File: src/rtl/alu_adder_pkg.sv
// Shared types for the sequential carry-select adder/subtractor.
package alu_adder_pkg;

    typedef enum logic [1:0] {
        IDLE = 2'd0,
        RUN  = 2'd1,
        DONE = 2'd2
    } state_t;

    // Slice index width: clog2 of the slice count, never narrower than one bit.
    function automatic int idx_width(input int k);
        int w;
        if (k > 1) begin
            w = $clog2(k);
        end else begin
            w = 1;
        end
        return w;
    endfunction

endpackage

File: src/rtl/alu_adder_cs_slice.sv
// Combinational carry-select slice: both carry cases precomputed, late carry picks one.
module alu_adder_cs_slice #(
    parameter int N = 4
) (
    input  logic [N-1:0] a,
    input  logic [N-1:0] b,
    input  logic         carry_in,
    output logic [N-1:0] sum,
    output logic         carry_out,
    output logic         sum_msb
);

    logic [N-1:0] sum0_s;
    logic [N-1:0] sum1_s;
    logic         co0_s;
    logic         co1_s;

    full_adder #(.N(N)) u_fa_c0 (
        .a    (a),
        .b    (b),
        .cin  (1'b0),
        .sum  (sum0_s),
        .cout (co0_s)
    );

    full_adder #(.N(N)) u_fa_c1 (
        .a    (a),
        .b    (b),
        .cin  (1'b1),
        .sum  (sum1_s),
        .cout (co1_s)
    );

    // Select the precomputed result matching the incoming carry.
    always_comb begin
        if (carry_in) begin
            sum       = sum1_s;
            carry_out = co1_s;
        end else begin
            sum       = sum0_s;
            carry_out = co0_s;
        end
        sum_msb = sum[N-1];
    end

endmodule

File: src/rtl/full_adder.sv
// N-bit ripple full adder with carry in and carry out.
module full_adder #(
    parameter int N = 4
) (
    input  logic [N-1:0] a,
    input  logic [N-1:0] b,
    input  logic         cin,
    output logic [N-1:0] sum,
    output logic         cout
);

    assign {cout, sum} = {1'b0, a} + {1'b0, b} + {{N{1'b0}}, cin};

endmodule

File: src/rtl/alu_adder_cs_seq.sv
// Multi-cycle carry-select adder/subtractor resolving one SLICE-bit chunk per clock.
import alu_adder_pkg::*;

module alu_adder_cs_seq #(
    parameter int WIDTH = 16,
    parameter int SLICE = 4
) (
    input  logic             clk,
    input  logic             rst_n,
    input  logic             in_valid,
    output logic             in_ready,
    input  logic [WIDTH-1:0] a,
    input  logic [WIDTH-1:0] b,
    input  logic             carry_in,
    input  logic             sub,
    input  logic             enable,
    output logic             out_valid,
    input  logic             out_ready,
    output logic [WIDTH-1:0] result,
    output logic             carry_out,
    output logic             overflow
);

    localparam int K  = WIDTH / SLICE;
    localparam int IW = idx_width(K);
    localparam logic [IW-1:0] LAST_IDX = IW'(K - 1);

    state_t           state_q,  state_d;
    logic [WIDTH-1:0] a_q,      a_d;
    logic [WIDTH-1:0] b_q,      b_d;
    logic             en_q,     en_d;
    logic             carry_q,  carry_d;
    logic [IW-1:0]    idx_q,    idx_d;
    logic [WIDTH-1:0] result_q, result_d;
    logic             co_q,     co_d;
    logic             ov_q,     ov_d;

    int               base_s;
    logic [SLICE-1:0] slice_sum_s;
    logic             slice_co_s;
    logic             slice_msb_s;

    assign base_s = int'(idx_q) * SLICE;

    alu_adder_cs_slice #(.N(SLICE)) u_slice (
        .a         (a_q[base_s +: SLICE]),
        .b         (b_q[base_s +: SLICE]),
        .carry_in  (carry_q),
        .sum       (slice_sum_s),
        .carry_out (slice_co_s),
        .sum_msb   (slice_msb_s)
    );

    // Next-state and datapath update for the IDLE/RUN/DONE sequence.
    always_comb begin
        state_d  = state_q;
        a_d      = a_q;
        b_d      = b_q;
        en_d     = en_q;
        carry_d  = carry_q;
        idx_d    = idx_q;
        result_d = result_q;
        co_d     = co_q;
        ov_d     = ov_q;
        case (state_q)
            IDLE: begin
                if (in_valid) begin
                    a_d      = a;
                    b_d      = sub ? ~b : b;
                    en_d     = enable;
                    carry_d  = sub ? 1'b1 : carry_in;
                    idx_d    = '0;
                    result_d = '0;
                    state_d  = RUN;
                end else begin
                    state_d  = IDLE;
                end
            end
            RUN: begin
                result_d[base_s +: SLICE] = en_q ? slice_sum_s : {SLICE{1'b0}};
                carry_d = slice_co_s;
                if (idx_q == LAST_IDX) begin
                    co_d    = slice_co_s;
                    // Overflow uses the true sum MSB, independent of enable.
                    ov_d    = (a_q[WIDTH-1] == b_q[WIDTH-1]) && (slice_msb_s != a_q[WIDTH-1]);
                    state_d = DONE;
                end else begin
                    idx_d   = idx_q + 1'b1;
                end
            end
            DONE: begin
                if (out_ready) begin
                    state_d = IDLE;
                end else begin
                    state_d = DONE;
                end
            end
            default: begin
                state_d = IDLE;
            end
        endcase
    end

    // State and datapath registers with synchronous active-low reset.
    always_ff @(posedge clk) begin
        if (!rst_n) begin
            state_q  <= IDLE;
            a_q      <= '0;
            b_q      <= '0;
            en_q     <= 1'b0;
            carry_q  <= 1'b0;
            idx_q    <= '0;
            result_q <= '0;
            co_q     <= 1'b0;
            ov_q     <= 1'b0;
        end else begin
            state_q  <= state_d;
            a_q      <= a_d;
            b_q      <= b_d;
            en_q     <= en_d;
            carry_q  <= carry_d;
            idx_q    <= idx_d;
            result_q <= result_d;
            co_q     <= co_d;
            ov_q     <= ov_d;
        end
    end

    assign in_ready  = (state_q == IDLE);
    assign out_valid = (state_q == DONE);
    assign result    = result_q;
    assign carry_out = co_q;
    assign overflow  = ov_q;

endmodule
File: config.mk
export PLATFORM = ihp-sg13g2
export DESIGN_NAME = alu_adder_cs_seq
export DESIGN_NICKNAME = d
export VERILOG_FILES = /design/src/rtl/alu_adder_pkg.sv /design/src/rtl/alu_adder_cs_slice.sv /design/src/rtl/full_adder.sv /design/src/rtl/alu_adder_cs_seq.sv
export SDC_FILE = /design/constraint.sdc
export NUM_CORES = 1
export LEC_CHECK = 0
export BUFFER_PORTS_ARGS = -buffer_cell sg13g2_buf_2
export CAP_MARGIN = 20
export CELL_PAD_IN_SITES_DETAIL_PLACEMENT = 1
export CELL_PAD_IN_SITES_GLOBAL_PLACEMENT = 1
export CORE_MARGIN = 22
export CORE_UTILIZATION = 40
export DETAILED_ROUTE_END_ITERATION = 10
export GPL_TIMING_DRIVEN = 0
export PLACE_DENSITY_LB_ADDON = 0.25
export SYNTH_ARGS = -nofsm -noshare
export SYNTH_HDL_FRONTEND = slang
export SYNTH_SLANG_ARGS = --single-unit
File: constraint.sdc
create_clock -name clk -period 1.33 [get_ports clk]
set_input_delay 0.0665 -clock clk [delete_from_list [all_inputs] [get_ports clk]]
set_output_delay 0.0665 -clock clk [all_outputs]
set_load 0.05 [all_outputs]
# Word-level counts from Yosys, hierarchy flattened

Index checks and enable logic that the tools add are counted.
W data, S select, Z words.

Register bits after elaboration: 56
Word-level logic and storage cells: 50
Output and inout port bits: 20

Shifts and indexed selects: 4
Reductions and logical operators: 7
$add $sub $neg: 4
Muxes and demuxes: 17
Bitwise gates (word level): 1
Equal/unequal tests: 8

Operators with widths:

| operator                  | count |
|---|---|
| $neg A4 Y33               | 1 |
| $shift A4 B33 Y16 const A | 1 |
| $shiftx A4 B33 Y16        | 1 |
| $mux W16                  | 2 |
| $pmux W16 S2              | 1 |
| $shiftx A16 B5 Y4         | 2 |
| $bwmux W16                | 1 |
| $not A16 Y16              | 1 |
| $mux W2                   | 4 |
| $mux W4                   | 2 |
| $ne A2 B2 Y1 const B      | 3 |
| $pmux W2 S3               | 1 |
| $reduce_and A2 Y1         | 3 |
| $add A4 B4 Y5             | 1 |
| $add A5 B1 Y5 const B     | 1 |
| $eq A2 B2 Y1 const B      | 2 |
| $mux W1                   | 4 |
| $pmux W2 S2               | 1 |
| $reduce_and A3 Y1         | 1 |
| $add A2 B1 Y2 const B     | 1 |
| $eq A2 B1 Y1 const B      | 1 |
| $logic_not A2 Y1          | 1 |
| $pmux W1 S2               | 1 |
| $reduce_bool A2 Y1        | 1 |
| other kinds (3)           | 3 |

# Depth between registers and ports, before layout

Gate-level depths: netlist of run 1.

Depth in word-level cells: 8
Gate-level depth with buffers: 8

# Cells and area by module

A second synthesis of run 1 with hierarchy kept.

Cell total of the unflattened synthesis: 325
Area, all modules: 5,568.2 µm²

Modules (own cells, without submodules):

| module             | sequential area each (µm²) | cells an instance | area an instance (µm²) | times used |
|---|---|---|---|---|
| alu_adder_cs_seq   | 2,743.4                    | 275               | 4,969.5                | 1 |
| full_adder         | 0.0                        | 21                | 243.1                  | 2 |
| alu_adder_cs_slice | 0.0                        | 8                 | 112.5                  | 1 |

# Worst setup path after synthesis of run 1

Ideal clock, no wire load.

Kind: reg2reg
Start: register idx_q[0]
End: register ov_q, in the netlist overflow
Path buffers: 1
Stages on the path, launching flop included: 9
Data arrival time: 1,305 ps
Setup time: 123 ps
Clock period less this slack: 1,428 ps
Slack: -98 ps
Cell sequence: dfrbpq_1 buf_16 mux4_1 a22oi_1 xnor2_1 a221oi_1 nor3_2 mux2_1 a21oi_2

Longest elaborated chain between the ends: 6

Ends and longest elaborated chain:

| element                                     | line                                           | text |
|---|---|---|
| from (decl)                                 | alu_adder_cs_seq.sv:33                         | `logic [IW-1:0] idx_q, idx_d;` |
| from (signal assigned)                      | alu_adder_cs_seq.sv:122                        | `idx_q <= idx_d;` |
| $shiftx A16 B5 Y4, on equally long branches | alu_adder_cs_seq.sv:46, alu_adder_cs_seq.sv:47 |  |
| $add A4 B4 Y5                               | full_adder.sv:12                               | `assign {cout, sum} = {1'b0, a} + {1'b0, b} + {{N{1'b0}}, cin};` |
| $add A5 B1 Y5                               | full_adder.sv:12                               |  |
| $mux W4                                     | alu_adder_cs_slice.sv:36                       | `if (carry_in) begin` |
| $ne A1 B1 Y1                                | alu_adder_cs_seq.sv:85                         | `ov_d = (a_q[WIDTH-1] == b_q[WIDTH-1]) && (slice_msb_s != a_q[WIDTH-1]);` |
| $logic_and A1 B1 Y1                         | alu_adder_cs_seq.sv:85                         |  |
| to (signal assigned)                        | alu_adder_cs_seq.sv:125                        | `ov_q <= ov_d;` |
| to (decl)                                   | alu_adder_cs_seq.sv:36                         | `logic ov_q, ov_d;` |

Parallel ways exist; a longest one is shown, timed or not.
A chain may end at the register's enable or synchronous reset.

# Final worst setup path of run 1

Start: register idx_q[0]
End: register result_q[3], in the netlist result[3]

Longest elaborated chain between the ends: 8

Ends and longest elaborated chain:

| element                                     | line                                           | text |
|---|---|---|
| $shiftx A16 B5 Y4, on equally long branches | alu_adder_cs_seq.sv:46, alu_adder_cs_seq.sv:47 |  |
| $add A4 B4 Y5                               | full_adder.sv:12                               |  |
| $add A5 B1 Y5                               | full_adder.sv:12                               |  |
| $mux W4                                     | alu_adder_cs_slice.sv:36                       |  |
| $mux W4                                     | alu_adder_cs_seq.sv:80                         | `result_d[base_s +: SLICE] = en_q ? slice_sum_s : {SLICE{1'b0}};` |
| $shiftx A4 B33 Y16                          | alu_adder_cs_seq.sv:80                         |  |
| $bwmux W16 *                                | alu_adder_cs_seq.sv:80                         |  |
| $pmux W16 S2 *                              | alu_adder_cs_seq.sv:65                         | `case (state_q)` |
| to (signal assigned)                        | alu_adder_cs_seq.sv:123                        | `result_q <= result_d;` |
| to (decl)                                   | alu_adder_cs_seq.sv:34                         | `logic [WIDTH-1:0] result_q, result_d;` |

Every way passes the cells marked *; elsewhere a longest branch is shown, timed or not.

==> metrics.md, run 1 <==
| Metric | Value |
|---|---|
| Status | `complete, but fails checks` |
| Failing checks | `setup timing` |
| Synth unique cells | `26` |
| Maximum root-to-sink buffer count | `2` |
| Per-cell routed wire length | `25.2 µm` |
| Root buf cell | `buf_4` |
| Tap Count | `0` |
| Crit end category | `flop` |
| Drt total wl | `12700 µm` |
| RSZ-0062 raised after global routing | `true` |
| Overall power | `0.00356 W` |
| # port buffers | `56` |
| Via count | `2639` |
| Row count | `30` |
| Slew @ Worst Pin | `262 ps` |
| Final Util | `between 50% and 60%` |
| 1st-pass router iterations | `4` |
| #FFs+latches synth | `56` |
| Place WS | `-407 ps` |
| Min Tclk post-route | `1610 ps` |
| Fillers | `between 900 and 1k` |
| Core area | `13200 µm²` |
| Nets | `539` |
| Setup CP Type | `flop to flop` |
| Final setup viols | `19` |
| Crit path max fanout | `8` |
| Vias in the first global route | `2860` |
| P_leak | `366 nW` |
| Chip Width | `approximately 160 µm` |
| TritonCTS buffer count | `9` |
| Layout Cells excl Fill | `505` |
| Initial antenna violation count | `0` |
| Area growth syn-to-layout | `30.8%` |
| N_diodes | `0` |
| Achievable Freq | `620 MHz` |
| Ys Warns | `1` |
| Mean Syn Cell Area | `16.7 µm²` |
| # IOs | `59` |
| H-tree depth | `3` |
| Die height | `160 µm` |
| Setup TNS | `-3750 ps` |
| DR vias/cell | `5.23` |
| Gate Count Post-Synth | `approximately 330` |
| Layout cell share with drive strength beyond 1 | `17.2%` |
| Post-synthesis sequential area ratio | `between 50% and 60%` |
| Final slew viol count | `0` |
| Die footprint | `between 20000 and 30000 µm²` |
| Placer Congestion | `0.522` |
| Max transition margin | `89.5%` |
| Skew final | `6.80 ps` |
| Crit path required time | `1450 ps` |
| Dpl cells | `453` |
| Worst Path Arrival | `1730 ps` |
| Clock sinks | `56` |
| Starting DRC count in detailed routing | `around 110` |
| Max-fanout violation count | `0` |
| Cell Area, Synth | `5420 µm²` |
| Critical path startpoint category | `flop` |
| Initial core utilization | `around two fifths` |
| PnR worst setup slack | `-282 ps` |
| Max_cap viols | `0` |
| Antenna Nets Post-Route | `0` |
| Pin count of the biggest net entering global routing | `9` |
| Maximum vdd drop | `around 5000 µV` |
| Drt drc | `0` |
| HP Class | `input port to flop` |
| CTS tree | `done` |
| Fraction of the cycle the final worst path needs | `121%` |
| First-pass GRT wire length | `around 19000 µm` |
| Worst-path clk slew | `60 ps` |
| PwrDens | `about 500 nW/µm²` |
| Gr ovfl total | `0` |
| Hold Vio Cnt, Final | `0` |
| Total GRT Usage | `6.66%` |
| HPWL after DPL | `9740 µm` |
| Skew-Pair Late Insertion Delay | `240 ps` |
-- per-layer routing --
layer   GRT usage (%)  wire, µm
Metal2           17.6      7430
Metal3           9.95      5180
Metal4              0       128
Metal5              0         0
-- critical path: stages (launching register included) --
cell	delay, ps
dfrbpq_2	210
buf_16	90
mux4_1	280
a22oi_1	160
o21ai_1	130
buf_1	110
and3_1	90
nor3_2	140
buf_2	130
nand3b_1	80
a21oi_1	80
-- power by group --
group / internal (W) / switching (W) / total (W)
sequential: 0.00236 / 0.0000305 / 0.00239
combinational: 0.000227 / 0.000256 / 0.000483
clock: 0.000309 / 0.000380 / 0.000690
-- sequential cells by signal (all words and copies together) (netlist names) --
| name | flops |
|---|---|
| a_q | 16 |
| b_q | 16 |
| carry_out | 1 |
| carry_q | 1 |
| en_q | 1 |
| idx_q | 2 |
| overflow | 1 |
| result | 16 |
| state_q | 2 |
-- final timing paths --
path | from | endpoint | slack [ps] | depth (start not counted)
setup / recovery | idx_q[0] | result[3] | -280 | 10
hold / removal | a[14] | a_q[14] | 20 | 3
setup reg to reg | idx_q[0] | result[3] | -280 | 10
hold reg to reg | result[11] | result[11] | 300 | 2
-- cells by family after synthesis --
group	share of synthesized area [%]
other	0.134
AO/OA/AOI/OAI	9.78
flip-flops	50.7
AND/OR/NAND/NOR	23.3
multiplexers	5.96
buffers and inverters	4.05
XOR/XNOR	6.16
-- through the flow --
step	instance area (µm²)	hold WS [ps]
6_report	7080	22.4
3_5_place_dp	6450	242
3_3_place_gp	6330	238
4_1_cts	6960	0.966
2_1_floorplan	5820	172
5_1_grt	7080	3.66
-- cell usage after synthesis --
master	n	area, µm²
mux4_1	8	305
nor2_1	52	377
xnor2_1	6	87.1
nor3_1	17	154
nand3b_1	3	38.1
a22oi_1	7	75.9
a21o_1	2	25.4
a21oi_2	1	14.5
nand2_1	51	370
o21ai_1	16	145
and2_1	9	81.6
buf_2	2	18.1
buf_1	17	123
tiehi	1	7.26
xor2_1	17	247
dfrbpq_1	56	2740
nand3_1	10	90.7
nand2b_1	4	36.3
buf_16	1	45.4
or2_1	3	27.2
and3_1	4	50.8
inv_1	6	32.7
a221oi_1	1	14.5
a21oi_1	28	254
nor3_2	2	32.7
mux2_1	1	18.1
-- timing repair --
action,CTS,global route
hold endpoints to repair,14,1
pin swaps,11,14
hold buffers,14,1
setup endpoints to repair,43,45
cloned,0,0
setup buffers,10,12
gates resized for setup,7,8
-- final cells by class --
type	count	area, µm²	share of cell area [%]
buffer	20	189	2.66
sequential	56	2750	38.8
inverter	6	32.7	0.461
tie	56	406	5.74
timing repair buffer	109	1060	14.9
multi-input combinational	242	2470	34.9
clock buffer	16	181	2.56
-- cells in the final DEF, fill, tap and decap left out, types with 15 or more instances in the layout --
master / n
a21oi_1: 27
xor2_1: 17
nand2_1: 47
tiehi: 56
nor3_1: 17
dfrbpq_1: 55
buf_1: 54
dlygate4sd3_1: 15
o21ai_1: 16
nor2_1: 51
buf_2: 63
Note: power is estimated with default switching activity, not from simulation.
==> inputs of run 2 (changes only) <==
==> constraint.sdc (replaced) <==
create_clock -name clk -period 1.33 [get_ports clk]
set_input_delay 0.1995 -clock clk [delete_from_list [all_inputs] [get_ports clk]]
set_output_delay 0.1995 -clock clk [all_outputs]
set_load 0.05 [all_outputs]
==> metrics.md, run 2 (same netlist as run 1, synthesis figures left out) <==
| Metric | Value |
|---|---|
| Nets | `524 (-2.8%)` |
| Skew final | `6.84 ps (+0.0385 ps)` |
| DR vias/cell | `5.31 (+1.7%)` |
| Root buf cell | `buf_4` |
| Int Power | `0.00287 W (-0.81%)` |
| P_leak | `377 nW (+2.9%)` |
| Pin count of the biggest net entering global routing | `9 (unchanged)` |
| # IOs | `59 (unchanged)` |
| Metal2 WL | `7200 µm (-3.0%)` |
| N_diodes | `0 (unchanged)` |
| Die height | `160 µm (unchanged)` |
| Critical path startpoint category | `flop` |
| PwrDens | `517 nW/µm² (+2.8%)` |
| Slew @ Worst Pin | `262 ps (+0.0782 ps)` |
| Initial antenna violation count | `0 (unchanged)` |
| Seq pwr share | `67.6% (+0.5 points)` |
| Core area | `13200 µm² (unchanged)` |
| Post-route cell area | `6840 µm² (-3.5%)` |
| Status | `complete, but fails checks` |
| Failing checks | `setup timing` |
| Crit end category | `flop` |
| Commonest cells after routing, fill and taps aside | `buf_2 (63), tiehi (56), dfrbpq_1 (55), buf_1 (54), nor2_1 (51)` |
| HPWL after DPL | `9740 µm (unchanged)` |
| Area growth syn-to-layout | `26.3%` |
| Wire length on Metal3 | `5180 µm (about the same)` |
| Layout cell share with drive strength beyond 1 | `17.8% (+0.53 points)` |
| Maximum root-to-sink buffer count | `2 (unchanged)` |
| Crit path required time | `1450 ps (about the same)` |
| Tap Count | `0 (unchanged)` |
| CTS tree | `done` |
| Chip Width | `160 µm (unchanged)` |
| Dpl cells | `453 (unchanged)` |
| 1st-pass router iterations | `4 (unchanged)` |
| Final setup viols | `19 (unchanged)` |
| Start of the worst register-to-register path | `idx_q[0]` |
| Row count | `30 (unchanged)` |
| Layout Cells excl Fill | `490 (-3.0%)` |
| Placer Congestion | `0.522 (unchanged)` |
| Commonest non-fill, non-tap cell in the layout | `buf_2` |
| Initial core utilization | `41.1% (unchanged)` |
| Via count | `2604 (-1.3%)` |
| Final Util | `51.9% (-1.9 points)` |
| Sw frac | `18.7% (+0.034 points)` |
| # port buffers | `56 (unchanged)` |
| Maximum vdd drop | `4900 µV (+0.22%)` |
| Fraction of the cycle the final worst path needs | `121% (-0.46 points)` |
| Place WS | `-407 ps (unchanged)` |
| Vias in the first global route | `2810 (-1.7%)` |
| Worst R2R Setup Slack | `-280 ps (about the same)` |
| Worst-path clk slew | `60 ps (about the same)` |
| H-tree depth | `3 (unchanged)` |
| Max transition margin | `89.5% (about the same)` |
| Metal4 Routed Length | `197 µm (+54%)` |
| Worst Path Arrival | `1720 ps (about the same)` |
| Per-cell routed wire length | `25.7 µm (+1.8%)` |
| Antenna Nets Post-Route | `0 (unchanged)` |
| Cell Area, Placed | `6450 µm² (unchanged)` |
| Gr ovfl total | `0 (unchanged)` |
| Clock sinks | `56 (unchanged)` |
| Final slew viol count | `0 (unchanged)` |
| FF-to-FF path depth | `10 (unchanged)` |
| Die footprint | `25700 µm² (unchanged)` |
| Setup crit end | `result[3]` |
| PnR worst setup slack | `-276 ps (+6.12 ps)` |
| TritonCTS buffer count | `9 (unchanged)` |
| HP Class | `input port to flop` |
| Critical path launch point | `idx_q[0]` |
| Crit path max fanout | `8 (unchanged)` |
| Skew-Pair Late Insertion Delay | `240 ps (about the same)` |
| First-pass GRT wire length | `18700 µm (-2.1%)` |
| Drt total wl | `12600 µm (-1.2%)` |
| Max-fanout violation count | `0 (unchanged)` |
| Total GRT Usage | `6.54% (-0.12 points)` |
| Min Tclk post-route | `1610 ps (-6.12 ps)` |
| Switching pwr | `0.000662 W (-0.59%)` |
| Setup CP Type | `flop to flop` |
| Achievable Freq | `623 MHz (+0.38%)` |
| Clk pwr share | `19.5% (about the same)` |
| Drt drc | `0 (unchanged)` |
| Setup TNS | `-3410 ps (+336 ps)` |
| FF-to-FF End | `result[3]` |
| Starting DRC count in detailed routing | `97 (-13%)` |
| Combinational share of power | `12.9% (-0.7 points)` |
| Hold Vio Cnt, Final | `0 (unchanged)` |
| Hold buffers post-CTS | `0 (-14)` |
| Max_cap viols | `0 (unchanged)` |
| RSZ-0062 raised after global routing | `true` |
run 2: stage by stage:
stage	total power, W	hold slack (ps)
global placement	0.00281	286
global route	0.00366	107
CTS	0.00354	115
floorplan	0.00270	277
finish	0.00353	130
detailed placement	0.00284	291
run 2: how the worst min path moves through the flow:
stage	startpoint	endpoint	cells past startpoint
floorplan	a_q[4]	a_q[4]	2
global placement	a_q[14]	a_q[14]	2
detailed placement	result[11]	result[11]	2
CTS	a[6]	a_q[6]	3
global route	rst_n	result[0]	2
finish	a[2]	a_q[2]	3
run 2: power by group through the flow:
stage | logic [W] | registers (W) | clock network, W
2_1_floorplan | 0.000281 | 0.00241 | 0
3_3_place_gp | 0.000385 | 0.00242 | 0
3_5_place_dp | 0.000414 | 0.00242 | 0
4_1_cts | 0.000435 | 0.00239 | 0.000717
5_1_grt | 0.000500 | 0.00239 | 0.000772
6_report | 0.000455 | 0.00239 | 0.000690
run 2: timing repair:
| action | in CTS | in global routing |
|---|---|---|
| gates resized for setup | 7 | 8 |
| pin swaps | 11 | 14 |
| setup buffers | 10 | 12 |
| endpoints found under the setup margin | 43 | 45 |
run 2: layer usage:
metal | vias up | global-route usage [%] | part of all wire, %
Metal1 | 1417 | - | -
Metal2 | 1160 | 17.2 | 57
Metal3 | 27 | 9.88 | 41
Metal4 | 0 | 0 | 1.6
Metal5 | - | 0 | 0
run 2: cell type report:
cell class	count	area, µm²
fillers	943	6330
flip-flops and latches	56	2750
multi-input cells	242	2470
repair buffers	94	813
tie cells	56	406
plain buffers	20	189
clock buffers	16	181
inverters	6	32.7
run 2: worst max-delay path, stage by stage, from the launching register on:
cell,delay (ps)
dfrbpq_2,210
buf_16,90
mux4_1,280
a22oi_1,160
o21ai_1,130
buf_1,110
and3_1,90
nor3_2,140
buf_2,130
nand3b_1,80
a21oi_1,80
==> inputs of run 3 (changes only) <==
Settings changed: CORE_ASPECT_RATIO set to 0.6, CORE_UTILIZATION 40 to 48.
Clock period 1.33 ns to 1.9 ns, I/O delays scaled along.
==> metrics.md, run 3 (same netlist as run 1, synthesis figures left out) <==
| Metric | Value |
|---|---|
| Status | `finished, final reports clean` |
| PnR worst setup slack | `113 ps (+389 ps)` |
| Metal2 WL | `6600 µm (-8.4%)` |
| Setup TNS | `0 ps (+3410 ps)` |
| Overall power | `0.00241 W (-32%)` |
| PwrDens | `365 nW/µm² (-29%)` |
| First-pass GRT wire length | `19800 µm (+5.6%)` |
| FF-to-FF End | `result[15]` |
| Post-route cell area | `6590 µm² (-3.6%)` |
| Cell Area, Placed | `6450 µm² (about the same)` |
| Min Tclk post-route | `1790 ps (+181 ps)` |
| FF-to-FF path depth | `10 (unchanged)` |
| Slew @ Worst Pin | `512 ps (+250 ps)` |
| Setup CP Type | `flop to flop` |
| Hold path start | `a[4]` |
| Core area | `10900 µm² (-18%)` |
| Pin count of the biggest net entering global routing | `9 (unchanged)` |
| Hold Vio Cnt, Final | `0 (unchanged)` |
| Final setup viols | `0 (-19)` |
| Row count | `21 (-30%)` |
| Layout cell share with drive strength beyond 1 | `15.5% (-2.2 points)` |
| CTS tree | `done` |
| Root buf cell | `buf_4` |
| Commonest non-fill, non-tap cell in the layout | `buf_2` |
| Drt drc | `0 (unchanged)` |
| Worst Hold Path Cells | `3 (unchanged)` |
| Skew-Pair Late Insertion Delay | `240 ps (about the same)` |
| Metal4 Routed Length | `175 µm (-11%)` |
| Worst Path Arrival | `1890 ps (+170 ps)` |
| Max-fanout violation count | `0 (unchanged)` |
| Tap Count | `0 (unchanged)` |
| Drt total wl | `12800 µm (+1.5%)` |
| Area growth syn-to-layout | `21.7%` |
| Vias in the first global route | `2878 (+2.4%)` |
| Critical path startpoint category | `flop` |
| Die footprint | `22900 µm² (-11%)` |
| Antenna Nets Post-Route | `0 (unchanged)` |
| Clock sinks | `56 (unchanged)` |
| Hold buffers post-CTS | `0 (unchanged)` |
| Initial antenna violation count | `0 (unchanged)` |
| P_leak | `245 nW (-35%)` |
| Skew final | `8.87 ps (+2.04 ps)` |
| Worst R2R Setup Slack | `110 ps (+390 ps)` |
| # port buffers | `56 (unchanged)` |
| Worst-path clk slew | `50 ps (about the same)` |
| Fraction of the cycle the final worst path needs | `94.0% (-27 points)` |
| # IOs | `59 (unchanged)` |
| Nets | `505 (-3.6%)` |
| Post-cts resize count | `0 (-7)` |
| Hold endpoint | `a_q[4]` |
| Place WS | `48.4 ps (+456 ps)` |
| N_diodes | `0 (unchanged)` |
| RSZ-0062 raised after global routing | `false` |
| DR vias/cell | `5.52 (+3.9%)` |
| 1st-pass router iterations | `4 (unchanged)` |
| HP Class | `input port to flop` |
| Achievable Freq | `560 MHz (-10%)` |
| Crit path required time | `2010 ps (+560 ps)` |
| Max_cap viols | `0 (unchanged)` |
| Initial core utilization | `49.9% (+8.8 points)` |
| Final slew viol count | `0 (unchanged)` |
| Crit end category | `flop` |
| Max transition margin | `79.6% (-10 points)` |
| Per-cell routed wire length | `27.5 µm (+7.2%)` |
| Start of the worst register-to-register path | `idx_q[0]` |
| Die height | `126 µm (-21%)` |
| Maximum vdd drop | `3280 µV (-33%)` |
| Total GRT Usage | `7.72% (+1.2 points)` |
| H-tree depth | `3 (unchanged)` |
| Wire length on Metal3 | `6000 µm (+16%)` |
| HPWL after DPL | `10300 µm (+5.3%)` |
| Crit path max fanout | `8 (unchanged)` |
| Commonest cells after routing, fill and taps aside | `buf_2 (59), dfrbpq_1 (56), tiehi (56), nor2_1 (52), nand2_1 (51)` |
| Maximum root-to-sink buffer count | `2 (unchanged)` |
| Starting DRC count in detailed routing | `103 (+6.2%)` |
| Fillers | `750 (-20%)` |
| Via count | `2562 (-1.6%)` |
| Placer Congestion | `0.516 (-1.1%)` |
| Gr ovfl total | `0 (unchanged)` |
| TritonCTS buffer count | `9 (unchanged)` |
| Chip Width | `181 µm (+13%)` |
| Post-CTS setup buffers | `0 (-10)` |
[run 3: cell type report]
type                            instances  area [µm²]  share of cell area (%)
Multi-Input combinational cell        242        2450                    37.1
Sequential cell                        56        2740                    41.6
Clock buffer                            9         131                    1.98
Timing Repair Buffer                   75         648                    9.82
Tie cell                               56         406                    6.16
Inverter                                6        32.7                   0.495
Buffer                                 20         187                    2.83
[run 3: layer usage]
metal | global-route usage [%] | share of wire (%)
Metal2 | 18.3 | 52
Metal3 | 13.2 | 47
Metal4 | 0.0605 | 1.4
Metal5 | 0 | 0
[run 3: how the worst max path moves through the flow]
stage | startpoint | endpoint | cells past startpoint
after global routing | idx_q[1] | result[15] | 10
final | idx_q[0] | result[15] | 10
after floorplan | idx_q[0] | overflow | 8
after global placement | idx_q[0] | overflow | 8
after CTS | idx_q[0] | overflow | 9
after detailed placement | idx_q[0] | overflow | 9
[run 3: where the power goes]
group	internal (W)	switching (W)
logic	0.000129	0.000176
clock network	0.000175	0.000254
registers	0.00165	0.0000210
[run 3: through the flow]
stage	hold slack [ps]	std cells	utilization (%)
after CTS	204	462	60.6
after detailed placement	294	453	59.4
after global placement	287	436	58.2
after floorplan	277	380	-
final	208	464	60.7
after global routing	200	464	60.7
[run 3: critical path, cell delays in order, from the launching register on]
cell and delay (ps):
dfrbpq_1 220, buf_16 110, buf_2 100, buf_1 200, mux4_1 320, xnor2_1 150
a221oi_1 160, nor3_2 90, buf_2 90, nand3b_1 100, a21oi_1 110
